## config.mk

```make
export PLATFORM = asap7
export DESIGN_NAME = wb_cp0_ctrl
export DESIGN_NICKNAME = d
export VERILOG_FILES = /design/src/rtl/cp0_pkg.sv /design/src/rtl/int_sync.sv /design/src/rtl/wb_cp0_ctrl.sv
export SDC_FILE = /design/constraint.sdc
export NUM_CORES = 1
export LEC_CHECK = 0
export BUFFER_PORTS_ARGS = -buffer_cell BUFx3_ASAP7_75t_R
export CAP_MARGIN = 20
export CORE_MARGIN = 1.2
export CORE_UTILIZATION = 29
export CORNER = TC
export CTS_BUF_LIST = BUFx4_ASAP7_75t_R BUFx8_ASAP7_75t_R BUFx16f_ASAP7_75t_R
export DETAILED_ROUTE_END_ITERATION = 12
export PLACE_DENSITY = 0.53
export SLEW_MARGIN = 20
export SYNTH_ARGS = -nofsm -noshare
export SYNTH_HDL_FRONTEND = slang
export SYNTH_SLANG_ARGS = --single-unit
```

## constraint.sdc

```tcl
# times in ps, capacitances in fF
create_clock -name clock -period 300 [get_ports clock]
set_clock_uncertainty 10 [all_clocks]
set_input_delay 75 -clock clock [delete_from_list [all_inputs] [get_ports clock]]
set_output_delay 75 -clock clock [all_outputs]
set_load 1 [all_outputs]
```

## src/rtl/cp0_pkg.sv

```systemverilog
// Shared CP0 definitions: register indices, exception codes and controller states.
package cp0_pkg;

  // CP0 register indices as seen by mfc0/mtc0 (WB_rd)
  localparam logic [4:0] CP0_STATUS = 5'd12;
  localparam logic [4:0] CP0_CAUSE  = 5'd13;
  localparam logic [4:0] CP0_EPC    = 5'd14;

  // ExcCode values written into Cause[6:2]
  localparam logic [4:0] EXC_INT = 5'd0;
  localparam logic [4:0] EXC_DZ  = 5'd7;
  localparam logic [4:0] EXC_SYS = 5'd8;
  localparam logic [4:0] EXC_BP  = 5'd9;
  localparam logic [4:0] EXC_RI  = 5'd10;
  localparam logic [4:0] EXC_OV  = 5'd12;

  // Exception/eret sequencing: detect in IDLE, pulse flush in FLUSH, settle in DRAIN
  typedef enum logic [1:0] {
    ST_IDLE  = 2'd0,
    ST_FLUSH = 2'd1,
    ST_DRAIN = 2'd2
  } cp0_state_e;

endpackage

```

## src/rtl/int_sync.sv

```systemverilog
// Two-flop synchroniser for the asynchronous external interrupt lines.
module int_sync #(
  parameter int W = 6
) (
  input  logic         clk,
  input  logic         rst_n,
  input  logic [W-1:0] async_i,
  output logic [W-1:0] sync_o
);

  logic [W-1:0] meta_q;
  logic [W-1:0] sync_q;

  // Two back-to-back flops; the first may go metastable, the second gives it a cycle to settle
  always_ff @(posedge clk or negedge rst_n) begin
    if (!rst_n) begin
      meta_q <= '0;
      sync_q <= '0;
    end else begin
      // NOTE: non-blocking assignments let both flops sample the old values, forming a real two-stage chain.
      meta_q <= async_i;
      sync_q <= meta_q;
    end
  end

  assign sync_o = sync_q;

endmodule

```

## src/rtl/wb_cp0_ctrl.sv

```systemverilog
// CP0 controller at the WB stage: Status/Cause/EPC, exception and eret sequencing,
// pipeline flush and PC redirect generation.
module wb_cp0_ctrl
  import cp0_pkg::*;
#(
  parameter logic [31:0] EXC_VECTOR = 32'h0000_F000
) (
  input  logic        clock,
  input  logic        reset,
  input  logic [31:0] WB_PC,
  input  logic [31:0] WB_opcplus4,
  input  logic        WB_Overflow,
  input  logic        WB_Divide_zero,
  input  logic        WB_Syscall,
  input  logic        WB_Break,
  input  logic        WB_Reserved_instruction,
  input  logic        WB_Eret,
  input  logic        WB_Mfc0,
  input  logic        WB_Mtc0,
  input  logic [4:0]  WB_rd,
  input  logic [31:0] WB_rt_value,
  input  logic [5:0]  ext_int,
  output logic [31:0] cp0_rdata,
  output logic        flush,
  output logic        redirect_valid,
  output logic [31:0] redirect_pc,
  output logic [31:0] cp0_status,
  output logic [31:0] cp0_cause,
  output logic [31:0] cp0_epc
);

  cp0_state_e  state_q, state_d;
  logic [31:0] status_q, status_d;
  logic [31:0] cause_q, cause_d;
  logic [31:0] epc_q, epc_d;
  logic        is_exc_q, is_exc_d;   // 1: redirect to handler, 0: redirect to EPC (eret)

  logic [5:0]  ext_int_sync;
  logic        sync_exc;
  logic        irq;
  logic        take_exc;
  logic        take_eret;
  logic        do_mtc0;
  logic [4:0]  exc_code;

  // mfc0 reads the operand bus directly, so the flag itself carries no information here
  logic        unused_mfc0;
  assign unused_mfc0 = WB_Mfc0;

  int_sync #(.W(6)) u_int_sync (
    .clk    (clock),
    .rst_n  (reset),
    .async_i(ext_int),
    .sync_o (ext_int_sync)
  );

  // Exception detection and fixed-priority ExcCode selection
  always_comb begin
    sync_exc = WB_Reserved_instruction | WB_Overflow | WB_Divide_zero | WB_Syscall | WB_Break;
    irq      = (|(cause_q[15:8] & status_q[15:8])) & status_q[0] & ~status_q[1];
    if      (WB_Reserved_instruction) exc_code = EXC_RI;
    else if (WB_Overflow)             exc_code = EXC_OV;
    else if (WB_Divide_zero)          exc_code = EXC_DZ;
    else if (WB_Syscall)              exc_code = EXC_SYS;
    else if (WB_Break)                exc_code = EXC_BP;
    else                              exc_code = EXC_INT;
    take_exc  = (state_q == ST_IDLE) && (sync_exc || irq);
    take_eret = (state_q == ST_IDLE) && WB_Eret && !take_exc;
    do_mtc0   = (state_q == ST_IDLE) && WB_Mtc0 && !take_exc && !WB_Eret;
  end

  // Next-state and CP0 register update logic
  always_comb begin
    // NOTE: every variable gets a default before any branch so no path can infer a latch.
    state_d            = state_q;
    status_d           = status_q;
    cause_d            = cause_q;
    epc_d              = epc_q;
    is_exc_d           = is_exc_q;
    cause_d[15:10]     = ext_int_sync;

    unique case (state_q)
      ST_IDLE: begin
        if (take_exc) begin
          cause_d[6:2] = exc_code;
          status_d[1]  = 1'b1;
          if (!status_q[1]) epc_d = sync_exc ? WB_PC : WB_opcplus4;
          is_exc_d     = 1'b1;
          state_d      = ST_FLUSH;
        end else if (take_eret) begin
          status_d[1]  = 1'b0;
          is_exc_d     = 1'b0;
          state_d      = ST_FLUSH;
        end else if (do_mtc0) begin
          case (WB_rd)
            CP0_STATUS: status_d       = WB_rt_value;
            CP0_CAUSE:  cause_d[9:8]   = WB_rt_value[9:8];
            CP0_EPC:    epc_d          = WB_rt_value;
            default:    ;
          endcase
        end
      end
      ST_FLUSH: state_d = ST_DRAIN;
      ST_DRAIN: state_d = ST_IDLE;
      default:  state_d = ST_IDLE;
    endcase
  end

  // State and architectural register flops
  always_ff @(posedge clock or negedge reset) begin
    if (!reset) begin
      state_q  <= ST_IDLE;
      status_q <= '0;
      cause_q  <= '0;
      epc_q    <= '0;
      is_exc_q <= 1'b0;
    end else begin
      state_q  <= state_d;
      status_q <= status_d;
      cause_q  <= cause_d;
      epc_q    <= epc_d;
      is_exc_q <= is_exc_d;
    end
  end

  // Flush/redirect decoded from state so reset drops them at once
  always_comb begin
    flush          = (state_q == ST_FLUSH);
    redirect_valid = flush;
    redirect_pc    = '0;
    if (flush) redirect_pc = is_exc_q ? EXC_VECTOR : epc_q;
  end

  // mfc0 read port, selected by WB_rd regardless of the mfc0 flag
  always_comb begin
    case (WB_rd)
      CP0_STATUS: cp0_rdata = status_q;
      CP0_CAUSE:  cp0_rdata = cause_q;
      CP0_EPC:    cp0_rdata = epc_q;
      default:    cp0_rdata = '0;
    endcase
  end

  assign cp0_status = status_q;
  assign cp0_cause  = cause_q;
  assign cp0_epc    = epc_q;

endmodule
```

== Yosys cells after proc, flatten, opt, wreduce, memory -nomap -nowiden ==
Cells that the tools add are included.

* Word-level logic and storage cells: 72
* Bits in registers: 92
* Input bits: 117

* Bitwise logic cells: 10
* Mux-type cells: 23
* Reduce and logical (&&, ||, !) cells: 22
* Eq/ne operators: 7

{| class="wikitable"
|+ Operator list
! operator !! count
|-
| 32-bit two-way mux || 8
|-
| 32-bit one-hot mux with 3 select lines || 1
|-
| 4-bit two-way mux || 4
|-
| 5-bit by 4-bit == test with 1-bit output, second input constant || 3
|-
| 5-bit AND reduction || 3
|-
| 8-bit bitwise AND || 1
|-
| 2-bit two-way mux || 4
|-
| 8-bit OR reduction || 1
|-
| 1-bit logical AND || 6
|-
| 2-bit nonzero test || 3
|-
| 3-bit nonzero test || 2
|-
| 5-bit two-way mux || 1
|-
| 1-bit two-way mux || 4
|-
| 2-bit != test, second input constant || 2
|-
| 1-bit OR || 4
|-
| 2-bit one-hot mux with 2 select lines || 1
|-
| 2-bit AND reduction || 2
|-
| 3-bit != test, second input constant || 1
|-
| 1-bit NOT || 3
|-
| 3-bit AND reduction || 1
|-
| 1-bit bitwise AND || 2
|-
| 2-bit by 1-bit == test with 1-bit output, second input constant || 1
|-
| 1-bit zero test || 2
|-
| 2-bit zero test || 1
|-
| 1-bit logical OR || 1
|}

== Longest topological paths before layout ==
Gate-level depths: netlist of the first run.

* Word-level depth: 12
* Depth in mapped cells: 7

== Modules after synthesis ==
Synthesis of the first run repeated with hierarchy kept, for this count alone.

* Cells, all modules: 583
* Area, all modules: 79.228 µm²

{| class="wikitable"
|+ By module, submodules not included
! module !! seq. area each (µm²) !! instances !! cells each !! area an instance (µm²)
|-
| wb_cp0_ctrl || 29.947 || 1 || 558 || 73.760
|-
| int_sync || 4.549 || 1 || 25 || 5.468
|}

== Worst setup path before layout of the first run ==
OpenSTA, ideal clock, no wires.

* Path type: input to output
* Start point: input WB_rd[1]
* End point: output cp0_rdata[10]
* Path slack: -16.6 ps
* Stages: 5
* Arrival: 231.6 ps
* Path buffers: 3
* Path through: BUFx2 OR4x1 BUFx2 BUFx2 OAI22x1

* Word-level cells in the longest chain between the ends: 2
* Elaborated cells between the ends (all ways): 4

{| class="wikitable"
|+ Ends and longest elaborated chain
! what !! line !! source
|-
| from (decl) || wb_cp0_ctrl.sv:20 || <nowiki>input logic [4:0] WB_rd,</nowiki>
|-
| 5-bit by 4-bit == test with 1-bit output || wb_cp0_ctrl.sv:136 || <nowiki>case (WB_rd)</nowiki>
|-
| 32-bit one-hot mux with 3 select lines * || wb_cp0_ctrl.sv:136 ||
|-
| to (decl) || wb_cp0_ctrl.sv:23 || <nowiki>output logic [31:0] cp0_rdata,</nowiki>
|}

Every way passes the cells marked *; elsewhere a longest branch is shown, timed or not.

== Worst setup path after layout of the first run ==
* Start point: register state_q[0]
* End point: output redirect_pc[31]

* Word-level cells in the longest chain between the ends: 2

{| class="wikitable"
|+ Ends and longest elaborated chain
! what !! line !! source
|-
| from (decl) || wb_cp0_ctrl.sv:32 || <nowiki>cp0_state_e state_q, state_d;</nowiki>
|-
| from (signal assigned) || wb_cp0_ctrl.sv:118 || <nowiki>state_q <= state_d;</nowiki>
|-
| 2-bit by 1-bit == test with 1-bit output || wb_cp0_ctrl.sv:128 || <nowiki>flush = (state_q == ST_FLUSH);</nowiki>
|-
| 32-bit two-way mux || wb_cp0_ctrl.sv:131 || <nowiki>if (flush) redirect_pc = is_exc_q ? EXC_VECTOR : epc_q;</nowiki>
|-
| to (decl) || wb_cp0_ctrl.sv:26 || <nowiki>output logic [31:0] redirect_pc,</nowiki>
|}

No other way between the ends.

==> results of run 1 <==
[timing repair]
| action | CTS | global route |
|---|---|---|
| resized for setup | 31 | 22 |
| setup endpoints to repair | 62 | 81 |
| gates cloned | 5 | 4 |
| pin swaps | 28 | 35 |
| hold buffers | 6 | 0 |
| setup buffers | 11 | 5 |
| hold endpoints to repair | 6 | 0 |
[placed cells by master (no fill, tap or decap), types with 12 or more instances in the layout]
cell,count
BUFx3_ASAP7_75t_R,302
INVx1_ASAP7_75t_R,96
DFFASRHQNx1_ASAP7_75t_R,91
TIEHIx1_ASAP7_75t_R,91
OA211x2_ASAP7_75t_R,55
AO21x1_ASAP7_75t_R,48
BUFx6f_ASAP7_75t_R,45
OR3x1_ASAP7_75t_R,36
OA21x2_ASAP7_75t_R,33
OA222x2_ASAP7_75t_R,32
AND3x1_ASAP7_75t_R,30
NAND2x1_ASAP7_75t_R,27
TIELOx1_ASAP7_75t_R,20
AND2x2_ASAP7_75t_R,13
OAI22x1_ASAP7_75t_R,12
[sequential cells by signal (all words and copies together), names as in the netlist]
name               flops
cp0_status            32
u_int_sync.meta_q      6
cp0_cause             12
state_q                2
cp0_epc               32
u_int_sync.sync_o      6
is_exc_q               1
[metal layers]
layer,part of all wire,wire length [um],global-route usage,vias up
M2,0.37,1060,0.201,4163
M7,0,0,0,-
M5,0.071,206,0.0449,0
M6,0,0,0,0
M3,0.47,1350,0.183,573
M1,-,-,-,2724
M4,0.094,272,0.0307,192
[report_power, final]
group          switching (mW)  internal [mW]  leakage (nW)
sequential             0.0517          0.404          14.9
clock                   0.128         0.0979          2.19
combinational           0.426          0.529          92.9
[worst max path at each step]
| stage | start | to | slack, ps | cells after the start |
|---|---|---|---|---|
| after floorplan | WB_Break | cp0_cause[3]$_DFFE_PN0P_ | -6 | 7 |
| after global placement | WB_Break | cp0_status[13]$_DFFE_PN0P_ | -31 | 8 |
| after detailed placement | WB_Break | cp0_status[9]$_DFFE_PN0P_ | -32 | 8 |
| after CTS | state_q[0]$_DFFE_PN0P_ | redirect_pc[31] | -47 | 6 |
| after global routing | state_q[0]$_DFFE_PN0P_ | redirect_pc[25] | -56 | 6 |
| final | state_q[0]$_DFFE_PN0P_ | redirect_pc[31] | -44 | 6 |
[critical path, stage by stage, from the launching register on]
cell and delay, ps:
DFFASRHQNx1_ASAP7_75t_R 71, INVx1_ASAP7_75t_R 17, NAND2x1_ASAP7_75t_R 14, INVx2_ASAP7_75t_R 19, BUFx6f_ASAP7_75t_R 24, AND3x1_ASAP7_75t_R 27
BUFx3_ASAP7_75t_R 18
[cell families after synthesis]
| kind of cell | Yosys count | share of synthesized area |
|---|---|---|
| compound gates | 196 | 0.296 |
| buf+inv | 172 | 0.127 |
| flops | 91 | 0.438 |
| other cells | 2 | 0.00111 |
| simple gates | 121 | 0.138 |
[cell type report]
cell class	count	area [sq um]
clock buffer	13	1.55
fill	1525	148
sequential	91	34.5
tap	120	3.50
inverter	100	4.45
timing repair buffer	358	34.3
tie	111	4.86
clock inverter	3	0.248
multi-input combinational	317	34.3
==> reports/summary.log, run 1 <==
[timing] Max Freq 2910 MHz
[critical_path] highest net fanout along the worst path 10
[timing] Final period util 1.15
[synthesis] Cell Area, Synth 78.7 sq um
[timing] RSZ-0062 raised after global routing yes
[floorplanning] Die Footprint 356 sq um
[timing] pins over their slew limit 0
[power] power per cell area 13,900 nW/um^2
[timing] sum of negative setup slack -1614 ps
[timing] Min Hold Slack 3.33 ps
[critical_path] type of the worst setup path flop to primary output
[status] violations in the final reports negative setup slack
[detailed_routing] routed wirelength normalized by instance count 2.60 um
[critical_path] WP data arrival 259 ps
[global_route] largest net degree at the start of global routing 35
[timing] crit path time final 344 ps
[timing] Worst Tran Pin Value 114 ps
[layout] share of cells above drive strength 1 0.528
[detailed_routing] drt initial violations 119
[timing] final number of hold-violating endpoints 0
[clock_network] clock tree buffer depth 2
[synthesis] area share of the largest cell type after synthesis 0.438
[synthesis] leading post-synthesis cells by instance count 99 x INVx1_ASAP7_75t_R, 91 x DFFASRHQNx1_ASAP7_75t_R, 67 x BUFx2_ASAP7_75t_R
[critical_path] nature of the critical path endpoint primary output
[floorplanning] Die Width 18.9 um
[synthesis] distinct cell type count of the synthesized netlist 29
[synthesis] yosys synthesis warning count 1
[run] maximum capacitance violations 0
[place] HPWL after detailed placement 2150 um
[min_path] type of the worst min-delay path input port to async pin
[synthesis] async set-or-reset flop fraction in the synthesized netlist 1.00
[place] number of I/O port buffers 257
[critical_path] critical path launch point type flop
[synthesis] top post-synthesis cells by area DFFASRHQNx1_ASAP7_75t_R 44%, OA211x2_ASAP7_75t_R 8.1%, OA222x2_ASAP7_75t_R 7.1%
[clock_network] CTS Root Buffer Type BUFx4_ASAP7_75t_R
[power] Leakage Power 110 nW
[synthesis] top cell type by total area after synthesis DFFASRHQNx1_ASAP7_75t_R
[clock_network] number of H-tree levels 3
[global_route] vias in the first global route 6,989
[power] worst voltage drop across the vdd grid 4.43 mV
[detailed_routing] final antenna-violating net count 0
[floorplanning] area of the core 266 sq um
[critical_path] required time at the worst-slack endpoint 215 ps
[clock_network] clk sink count 91
[layout] total number of nets in the final design 1,105
[layout] Core Util, Final 0.443
[clock_network] clock tree from TritonCTS done
[detailed_routing] First-pass DRT Iterations 4
[layout] number of diodes 0
[timing] final setup fails 91
[power] post-layout power 1.64 mW
[critical_path] R2R cell count 7
[critical_path] worst reg2reg startpoint state_q[1]$_DFFE_PN0P_
[detailed_routing] detailed-route wire length 2890 um
[detailed_routing] via count 7,652
[place] DP Cell Count 1,068
[detailed_routing] post-route DRC violation count 0
[clock_network] clock insertion delay at the later pin of the skew report 67 ps
[layout] Non-Filler Instances 1,113
[synthesis] Synth Register Bits 91
[floorplanning] overall die height 18.9 um
[detailed_routing] ratio of routed vias to standard cells 6.88
[place] pre-CTS worst setup slack -31.9 ps
[critical_path] Worst R2R End cp0_epc[19]$_DFFE_PN0P_
[global_route] Congestion Overflow GR 0
[timing] relative slew slack 0.645
[critical_path] minimum setup slack among reg-to-reg paths -6 ps
[global_route] wire length of the first global-routing pass 4150 um
[floorplanning] starting density of the core 0.296
[synthesis] Post-Synthesis Cells 582
[floorplanning] top-level I/O count 279
[synthesis] most used flip-flop cell after synthesis DFFASRHQNx1_ASAP7_75t_R
[clock_network] number of buffers added by the clock tree synthesis step 9
[layout] Finished Cell Area 118 sq um
[floorplanning] row count 60
[layout] Syn-to-layout area delta 49.5%
[synthesis] Seq/Total Area, Yosys 0.438
[synthesis] synthesized area per cell 0.135 sq um
[place] post-place instance area 112 sq um
[place] RePlAce Congestion 0.563
[global_route] GR Util All Layers 0.0936
[clock_network] Reg clk slew, reported paths 29 ps
[timing] setup ws final -44.0 ps
[synthesis] cell with the most instances after synthesis INVx1_ASAP7_75t_R
[status] result of the run finished with violations
(Power assumes the default switching activity.)
==> run 2, diff against run 1 <==
- RECOVER_POWER: not set -> 100
==> run 2 against run 1 <==
Compared with the run above:
- the run still ends with negative setup slack unresolved
- worst hold slack gained 8.4 ps
- critical path depth is the same
- final cell count unchanged
- design area is 0.21% lower
- count of clock-buffer cells in the layout is the same
- maximum frequency up 0.11%
- core utilization shrank 0.093 points
- wire length is 0.14% lower
- first-iteration DRC count did not move
- non-clock buffer count stayed put
- critical path type unchanged
- largest cell class unchanged
- highest routed layer unchanged
==> reports/summary.log, run 2 (synthesized netlist as in run 1, its figures left out) <==
[status] result of the run finished with violations [unchanged]
[status] violations in the final reports negative setup slack [unchanged]
[clock_network] clock insertion delay at the later pin of the skew report 66 ps [was 67 ps]
[power] worst voltage drop across the vdd grid 4.43 mV [about the same]
[place] DP Cell Count 1,068 [unchanged]
[power] switching portion of total power 0.369 [was 0.370]
[floorplanning] Die Width 18.9 um [unchanged]
[detailed_routing] via count 7,594 [was 7,652]
[floorplanning] row count 60 [unchanged]
[layout] Syn-to-layout area delta 49.2% [was 49.5%]
[detailed_routing] routed length on M4 265 um [was 272 um]
[place] HPWL after detailed placement 2150 um [unchanged]
[critical_path] type of the worst setup path flop to primary output [unchanged]
[critical_path] total buffers and inverters traversed by the critical path 4 [unchanged]
[clock_network] Reg clk slew, reported paths 29 ps [about the same]
[global_route] Congestion Overflow GR 0 [unchanged]
[detailed_routing] detailed-route wire length 2890 um [about the same]
[place] number of I/O port buffers 257 [unchanged]
[floorplanning] overall die height 18.9 um [unchanged]
[timing] setup ws final -43.6 ps [was -44.0 ps]
[place] pre-CTS worst setup slack -31.9 ps [unchanged]
[detailed_routing] First-pass DRT Iterations 4 [unchanged]
[layout] Non-Filler Instances 1,113 [unchanged]
[detailed_routing] ratio of routed vias to standard cells 6.82 [was 6.88]
[critical_path] highest net fanout along the worst path 10 [unchanged]
[power] Psw 0.603 mW [was 0.605 mW]
[timing] relative slew slack 0.518 [was 0.645]
[timing] Worst Tran Pin Value 154 ps [was 114 ps]
[critical_path] critical path cell sequence INVx1 -> NAND2x1 -> INVx2 -> BUFx6f -> AND3x1 -> BUFx3 [unchanged]
[global_route] GR Util All Layers 0.0936 [unchanged]
[layout] number of diodes 0 [unchanged]
[power] portion of total power attributed to sequential cells 0.279 [about the same]
[power] Int Pwr 1.03 mW [about the same]
[power] post-layout power 1.63 mW [was 1.64 mW]
[critical_path] critical path launch point type flop [unchanged]
[layout] fill cell total of the finished layout 1,525 [unchanged]
[floorplanning] starting density of the core 0.296 [unchanged]
[place] RePlAce Congestion 0.563 [unchanged]
[min_path] type of the worst min-delay path input port to flop [was input port to async pin]
[clock_network] number of H-tree levels 3 [unchanged]
[timing] sum of negative setup slack -1577 ps [was -1614 ps]
[timing] Final period util 1.15 [about the same]
[layout] sequential cell area in the final layout 34.5 sq um [unchanged]
[detailed_routing] post-route DRC violation count 0 [unchanged]
[timing] RSZ-0062 raised after global routing yes [unchanged]
[timing] final setup fails 79 [was 91]
[critical_path] required time at the worst-slack endpoint 215 ps [about the same]
[critical_path] Slowest Stage Delay on Critical Path 71 ps [about the same]
[detailed_routing] routed wirelength normalized by instance count 2.59 um [was 2.60 um]
[power] Leakage Power 109 nW [was 110 nW]
[power] Clock power frac 0.138 [about the same]
[detailed_routing] routed length on M2 1060 um [about the same]
[detailed_routing] final antenna-violating net count 0 [unchanged]
[layout] share of cells above drive strength 1 0.528 [unchanged]
[layout] total number of nets in the final design 1,105 [unchanged]
[layout] area of combinational cells with multiple inputs 34.3 sq um [unchanged]
[critical_path] critical path's slowest cell DFFASRHQNx1_ASAP7_75t_R [unchanged]
[critical_path] Crit path max-delay family buffers and inverters [unchanged]
[floorplanning] Die Footprint 356 sq um [unchanged]
[timing] pins over their slew limit 0 [unchanged]
[power] power per cell area 13,900 nW/um^2 [about the same]
[clock_network] number of buffers added by the clock tree synthesis step 9 [unchanged]
[clock_network] clock tree buffer depth 2 [unchanged]
[layout] most common cell after layout, fill and taps aside BUFx3_ASAP7_75t_R [unchanged]
[global_route] largest net degree at the start of global routing 35 [unchanged]
[floorplanning] top-level I/O count 279 [unchanged]
[layout] commonest cells after routing, fill and taps aside 295 x BUFx3_ASAP7_75t_R, 96 x INVx1_ASAP7_75t_R, 91 x DFFASRHQNx1_ASAP7_75t_R, 91 x TIEHIx1_ASAP7_75t_R, 55 x OA211x2_ASAP7_75t_R [was 302 x BUFx3_ASAP7_75t_R, 96 x INVx1_ASAP7_75t_R, 91 x DFFASRHQNx1_ASAP7_75t_R, 91 x TIEHIx1_ASAP7_75t_R, 55 x OA211x2_ASAP7_75t_R]
[critical_path] nature of the critical path endpoint primary output [unchanged]
[timing] final number of hold-violating endpoints 0 [unchanged]
[clock_network] CTS Root Buffer Type BUFx4_ASAP7_75t_R [unchanged]
[timing] crit path time final 344 ps [about the same]
[clock_network] clk sink count 91 [unchanged]
[timing] Max Freq 2910 MHz [about the same]
[power] share of total power in combinational logic 0.583 [was 0.584]
[run] maximum capacitance violations 0 [unchanged]
[floorplanning] area of the core 266 sq um [unchanged]
[detailed_routing] M3 layer wire length in the routed design 1350 um [about the same]
[global_route] wire length of the first global-routing pass 4150 um [unchanged]
[global_route] vias in the first global route 6,989 [unchanged]
[clock_network] clock tree from TritonCTS done [unchanged]
[critical_path] WP data arrival 259 ps [about the same]
[detailed_routing] drt initial violations 119 [unchanged]
==> run 2: changes by cell type in the layout (fill, tap and decap cells not counted) <==
| cell | change |
|---|---|
| BUFx2_ASAP7_75t_R | +9 |
| BUFx3_ASAP7_75t_R | -7 |
| BUFx6f_ASAP7_75t_R | -2 |
==> run 2: worst register-to-register path, delay by kind of cell, from the launching register on <==
family / cells / stage delay, ps
and+or+nand+nor: 3 / 95
buffers and inverters: 2 / 59
AOI/OAI and AO/OA: 2 / 65
DFF: 1 / 71
==> run 2: final cells by class <==
cell class / instances / area share
tie: 111 / 0.0413
sequential: 91 / 0.294
inverter: 100 / 0.0379
timing repair buffer: 358 / 0.290
tap: 120 / 0.0298
clock inverter: 3 / 0.00211
multi-input combinational: 317 / 0.292
clock buffer: 13 / 0.0132
==> run 2: through the flow <==
stage / util / hold slack [ps] / area, sq um
final: 0.442 / 11.8 / 117
after global routing: 0.442 / 6.51 / 117
after CTS: 0.437 / 3.95 / 116
after detailed placement: 0.421 / 36.9 / 112
after global placement: 0.421 / 37.1 / 112
after floorplan: - / 36.6 / 83.6
==> run 2: repair_timing <==
action / CTS / global route
hold endpoints to repair: 6 / 0
gates cloned: 5 / 4
resized for setup: 31 / 22
setup endpoints to repair: 62 / 81
hold buffers: 6 / 0
setup buffers: 11 / 5
pin swaps: 28 / 35
==> run 2: per-layer routing <==
metal,GRT usage,share of wire
M2,0.201,0.37
M5,0.0449,0.073
M6,0,0
M3,0.183,0.47
M4,0.0307,0.092
M7,0,0
==> run 2: worst paths after layout <==
| path | from | to | slack (ps) | cells past startpoint |
|---|---|---|---|---|
| max | state_q[0]$_DFFE_PN0P_ | redirect_pc[26] | -44 | 6 |
| min | ext_int[5] | u_int_sync.meta_q[5]$_DFF_PN0_ | 12 | 2 |
| max reg2reg | state_q[1]$_DFFE_PN0P_ | cp0_epc[19]$_DFFE_PN0P_ | -5 | 7 |
| min reg2reg | u_int_sync.meta_q[3]$_DFF_PN0_ | u_int_sync.sync_o[3]$_DFF_PN0_ | 33 | 1 |
| max in group asynchronous | reset | cp0_status[12]$_DFFE_PN0P_ | 116 | 2 |
| min in group asynchronous | reset | u_int_sync.meta_q[4]$_DFF_PN0_ | 17 | 1 |
==> run 2: power groups by stage <==
stage | registers, mW | logic [mW] | clock network [mW]
after floorplan | 0.466 | 0.574 | 0
after global placement | 0.469 | 0.897 | 0
after detailed placement | 0.470 | 0.898 | 0
after CTS | 0.457 | 0.949 | 0.228
after global routing | 0.462 | 0.998 | 0.238
final | 0.456 | 0.953 | 0.225
==> run 3, diff against run 2 <==
- CTS_BUF_LIST: BUFx4_ASAP7_75t_R BUFx8_ASAP7_75t_R BUFx16f_ASAP7_75t_R -> not set
==> run 3 against run 2 <==
Compared with the run above:
- the flow still finishes with violations (negative setup slack)
- worst hold slack lost 0.16 ps
- design area shrank 0.34%
- combinational power is essentially flat
- largest power group unchanged
- highest routed layer unchanged
==> reports/summary.log, run 3 (synthesized netlist as in run 1, its figures left out) <==
[timing] Max Freq 2920 MHz [was 2910 MHz]
[floorplanning] top-level I/O count 279 [unchanged]
[floorplanning] row count 60 [unchanged]
[power] Leakage Power 108 nW [was 109 nW]
[power] portion of total power attributed to sequential cells 0.277 [was 0.279]
[clock_network] number of buffers added by the clock tree synthesis step 9 [unchanged]
[floorplanning] Die Width 18.9 um [unchanged]
[power] Int Pwr 1.04 mW [was 1.03 mW]
[detailed_routing] First-pass DRT Iterations 4 [unchanged]
[detailed_routing] routed length on M4 267 um [was 265 um]
[run] maximum capacitance violations 0 [unchanged]
[place] post-place instance area 112 sq um [unchanged]
[layout] number of diodes 0 [unchanged]
[clock_network] clock tree buffer depth 2 [unchanged]
[timing] setup ws final -42.4 ps [was -43.6 ps]
[detailed_routing] routed length on M2 1050 um [was 1060 um]
[timing] relative slew slack 0.518 [about the same]
[layout] Non-Filler Instances 1,112 [was 1,113]
[place] number of I/O port buffers 257 [unchanged]
[global_route] largest net degree at the start of global routing 35 [unchanged]
[clock_network] clock insertion delay at the later pin of the skew report 67 ps [was 66 ps]
[power] switching portion of total power 0.367 [was 0.369]
[floorplanning] starting density of the core 0.296 [unchanged]
[critical_path] highest net fanout along the worst path 10 [unchanged]
[critical_path] worst reg2reg startpoint state_q[1]$_DFFE_PN0P_ [unchanged]
[global_route] wire length of the first global-routing pass 4140 um [was 4150 um]
[layout] Finished Cell Area 117 sq um [about the same]
[timing] Final period util 1.14 [was 1.15]
[place] RePlAce Congestion 0.563 [unchanged]
[layout] commonest cells after routing, fill and taps aside 298 x BUFx3_ASAP7_75t_R, 96 x INVx1_ASAP7_75t_R, 91 x DFFASRHQNx1_ASAP7_75t_R, 91 x TIEHIx1_ASAP7_75t_R, 55 x OA211x2_ASAP7_75t_R [was 295 x BUFx3_ASAP7_75t_R, 96 x INVx1_ASAP7_75t_R, 91 x DFFASRHQNx1_ASAP7_75t_R, 91 x TIEHIx1_ASAP7_75t_R, 55 x OA211x2_ASAP7_75t_R]
[min_path] type of the worst min-delay path input port to flop [unchanged]
[layout] share of cells above drive strength 1 0.527 [was 0.528]
[clock_network] Reg clk slew, reported paths 29 ps [about the same]
[floorplanning] overall die height 18.9 um [unchanged]
[min_path] startpoint of the worst hold path ext_int[5] [unchanged]
[global_route] vias in the first global route 6,977 [was 6,989]
[detailed_routing] M3 layer wire length in the routed design 1350 um [about the same]
[power] share of total power in combinational logic 0.579 [was 0.583]
[power] power per cell area 14,000 nW/um^2 [was 13,900 nW/um^2]
[power] Psw 0.603 mW [about the same]
[critical_path] required time at the worst-slack endpoint 215 ps [about the same]
[timing] crit path time final 342 ps [was 344 ps]
[layout] Syn-to-layout area delta 48.7% [was 49.2%]
[timing] final number of hold-violating endpoints 0 [unchanged]
[timing] Min Hold Slack 11.6 ps [was 11.8 ps]
[layout] area of combinational cells with multiple inputs 34.3 sq um [about the same]
[detailed_routing] drt initial violations 139 [was 119]
[detailed_routing] post-route DRC violation count 0 [unchanged]
[clock_network] clk sink count 91 [unchanged]
[global_route] Congestion Overflow GR 0 [unchanged]
[critical_path] startpoint of the worst setup timing path state_q[0]$_DFFE_PN0P_ [unchanged]
[timing] Worst Tran Pin Value 154 ps [about the same]
[power] Clock power frac 0.144 [was 0.138]
[power] post-layout power 1.64 mW [was 1.63 mW]
[clock_network] clock tree from TritonCTS done [unchanged]
[detailed_routing] routed wirelength normalized by instance count 2.58 um [was 2.59 um]
[clock_network] number of H-tree levels 3 [unchanged]
[detailed_routing] final antenna-violating net count 0 [unchanged]
[timing] RSZ-0062 raised after global routing yes [unchanged]
[status] violations in the final reports negative setup slack [unchanged]
[detailed_routing] ratio of routed vias to standard cells 6.82 [about the same]
[layout] sequential cell area in the final layout 34.5 sq um [unchanged]
[power] worst voltage drop across the vdd grid 4.95 mV [was 4.43 mV]
[critical_path] WP data arrival 257 ps [was 259 ps]
[clock_network] CTS Root Buffer Type BUFx4_ASAP7_75t_R [unchanged]
[layout] most common cell after layout, fill and taps aside BUFx3_ASAP7_75t_R [unchanged]
[layout] total number of nets in the final design 1,104 [was 1,105]
[place] DP Cell Count 1,068 [unchanged]
[critical_path] critical path launch point type flop [unchanged]
[critical_path] nature of the critical path endpoint primary output [unchanged]
[timing] pins over their slew limit 0 [unchanged]
[floorplanning] area of the core 266 sq um [unchanged]
[floorplanning] Die Footprint 356 sq um [unchanged]
[status] result of the run finished with violations [unchanged]
[place] HPWL after detailed placement 2150 um [unchanged]
[timing] final setup fails 67 [was 79]
[global_route] GR Util All Layers 0.0932 [was 0.0936]
[detailed_routing] detailed-route wire length 2870 um [was 2890 um]
[detailed_routing] via count 7,588 [was 7,594]
[critical_path] type of the worst setup path flop to primary output [unchanged]
[layout] fill cell total of the finished layout 1,521 [was 1,525]
[place] pre-CTS worst setup slack -31.9 ps [unchanged]
## run 3: critical path, stage by stage (launching register included)
cell and delay, ps:
DFFASRHQNx1_ASAP7_75t_R 71, INVx1_ASAP7_75t_R 17, NAND2x1_ASAP7_75t_R 14, INVx2_ASAP7_75t_R 18, BUFx6f_ASAP7_75t_R 24, AND3x1_ASAP7_75t_R 27
BUFx3_ASAP7_75t_R 18
## run 3: worst paths after layout
| check | endpoint | slack (ps) | depth (start not counted) |
|---|---|---|---|
| min | u_int_sync.meta_q[5]$_DFF_PN0_ | 12 | 2 |
| max | redirect_pc[31] | -42 | 6 |
| min reg2reg | u_int_sync.sync_o[3]$_DFF_PN0_ | 33 | 1 |
| max reg2reg | cp0_epc[19]$_DFFE_PN0P_ | -0.6 | 7 |
| max in group asynchronous | cp0_status[1]$_DFFE_PN0P_ | 123 | 2 |
| min in group asynchronous | u_int_sync.meta_q[4]$_DFF_PN0_ | 17 | 1 |
## run 3: area by class of cell
class / instances / area share
tie cells: 111 / 0.0415
clock buffers: 14 / 0.0147
inverters: 100 / 0.0380
well taps: 120 / 0.0299
multi-input cells: 317 / 0.293
clock inverters: 2 / 0.00162
flip-flops and latches: 91 / 0.295
repair buffers: 357 / 0.287
## run 3: through the flow
step / TNS (ps) / util
floorplan: -6.06 / -
global placement: -1908 / 0.421
detailed placement: -1946 / 0.421
CTS: -1555 / 0.437
global route: -2125 / 0.440
finish: -1503 / 0.440
## run 3: what timing repair did
| item | 4_1_cts | 5_1_grt |
|---|---|---|
| resized for setup | 24 | 20 |
| hold buffers | 6 | 0 |
| setup buffers | 12 | 4 |
| gates cloned | 4 | 4 |
| setup endpoints to repair | 62 | 127 |
| hold endpoints to repair | 6 | 0 |
| pin swaps | 25 | 17 |
## run 3: power groups by stage
stage               registers [mW]  logic, mW  clock network [mW]
finish                       0.455      0.951               0.237
global placement             0.469      0.897                   0
detailed placement           0.470      0.898                   0
floorplan                    0.466      0.574                   0
CTS                          0.456      0.952               0.239
global route                 0.461      0.998               0.248
## run 3: routing by layer
layer	vias up	GRT usage	part of all wire
M7	-	0	0
M6	0	0	0
M5	0	0.0448	0.071
M4	188	0.0307	0.093
M3	543	0.182	0.47
M2	4135	0.200	0.37
M1	2722	-	-
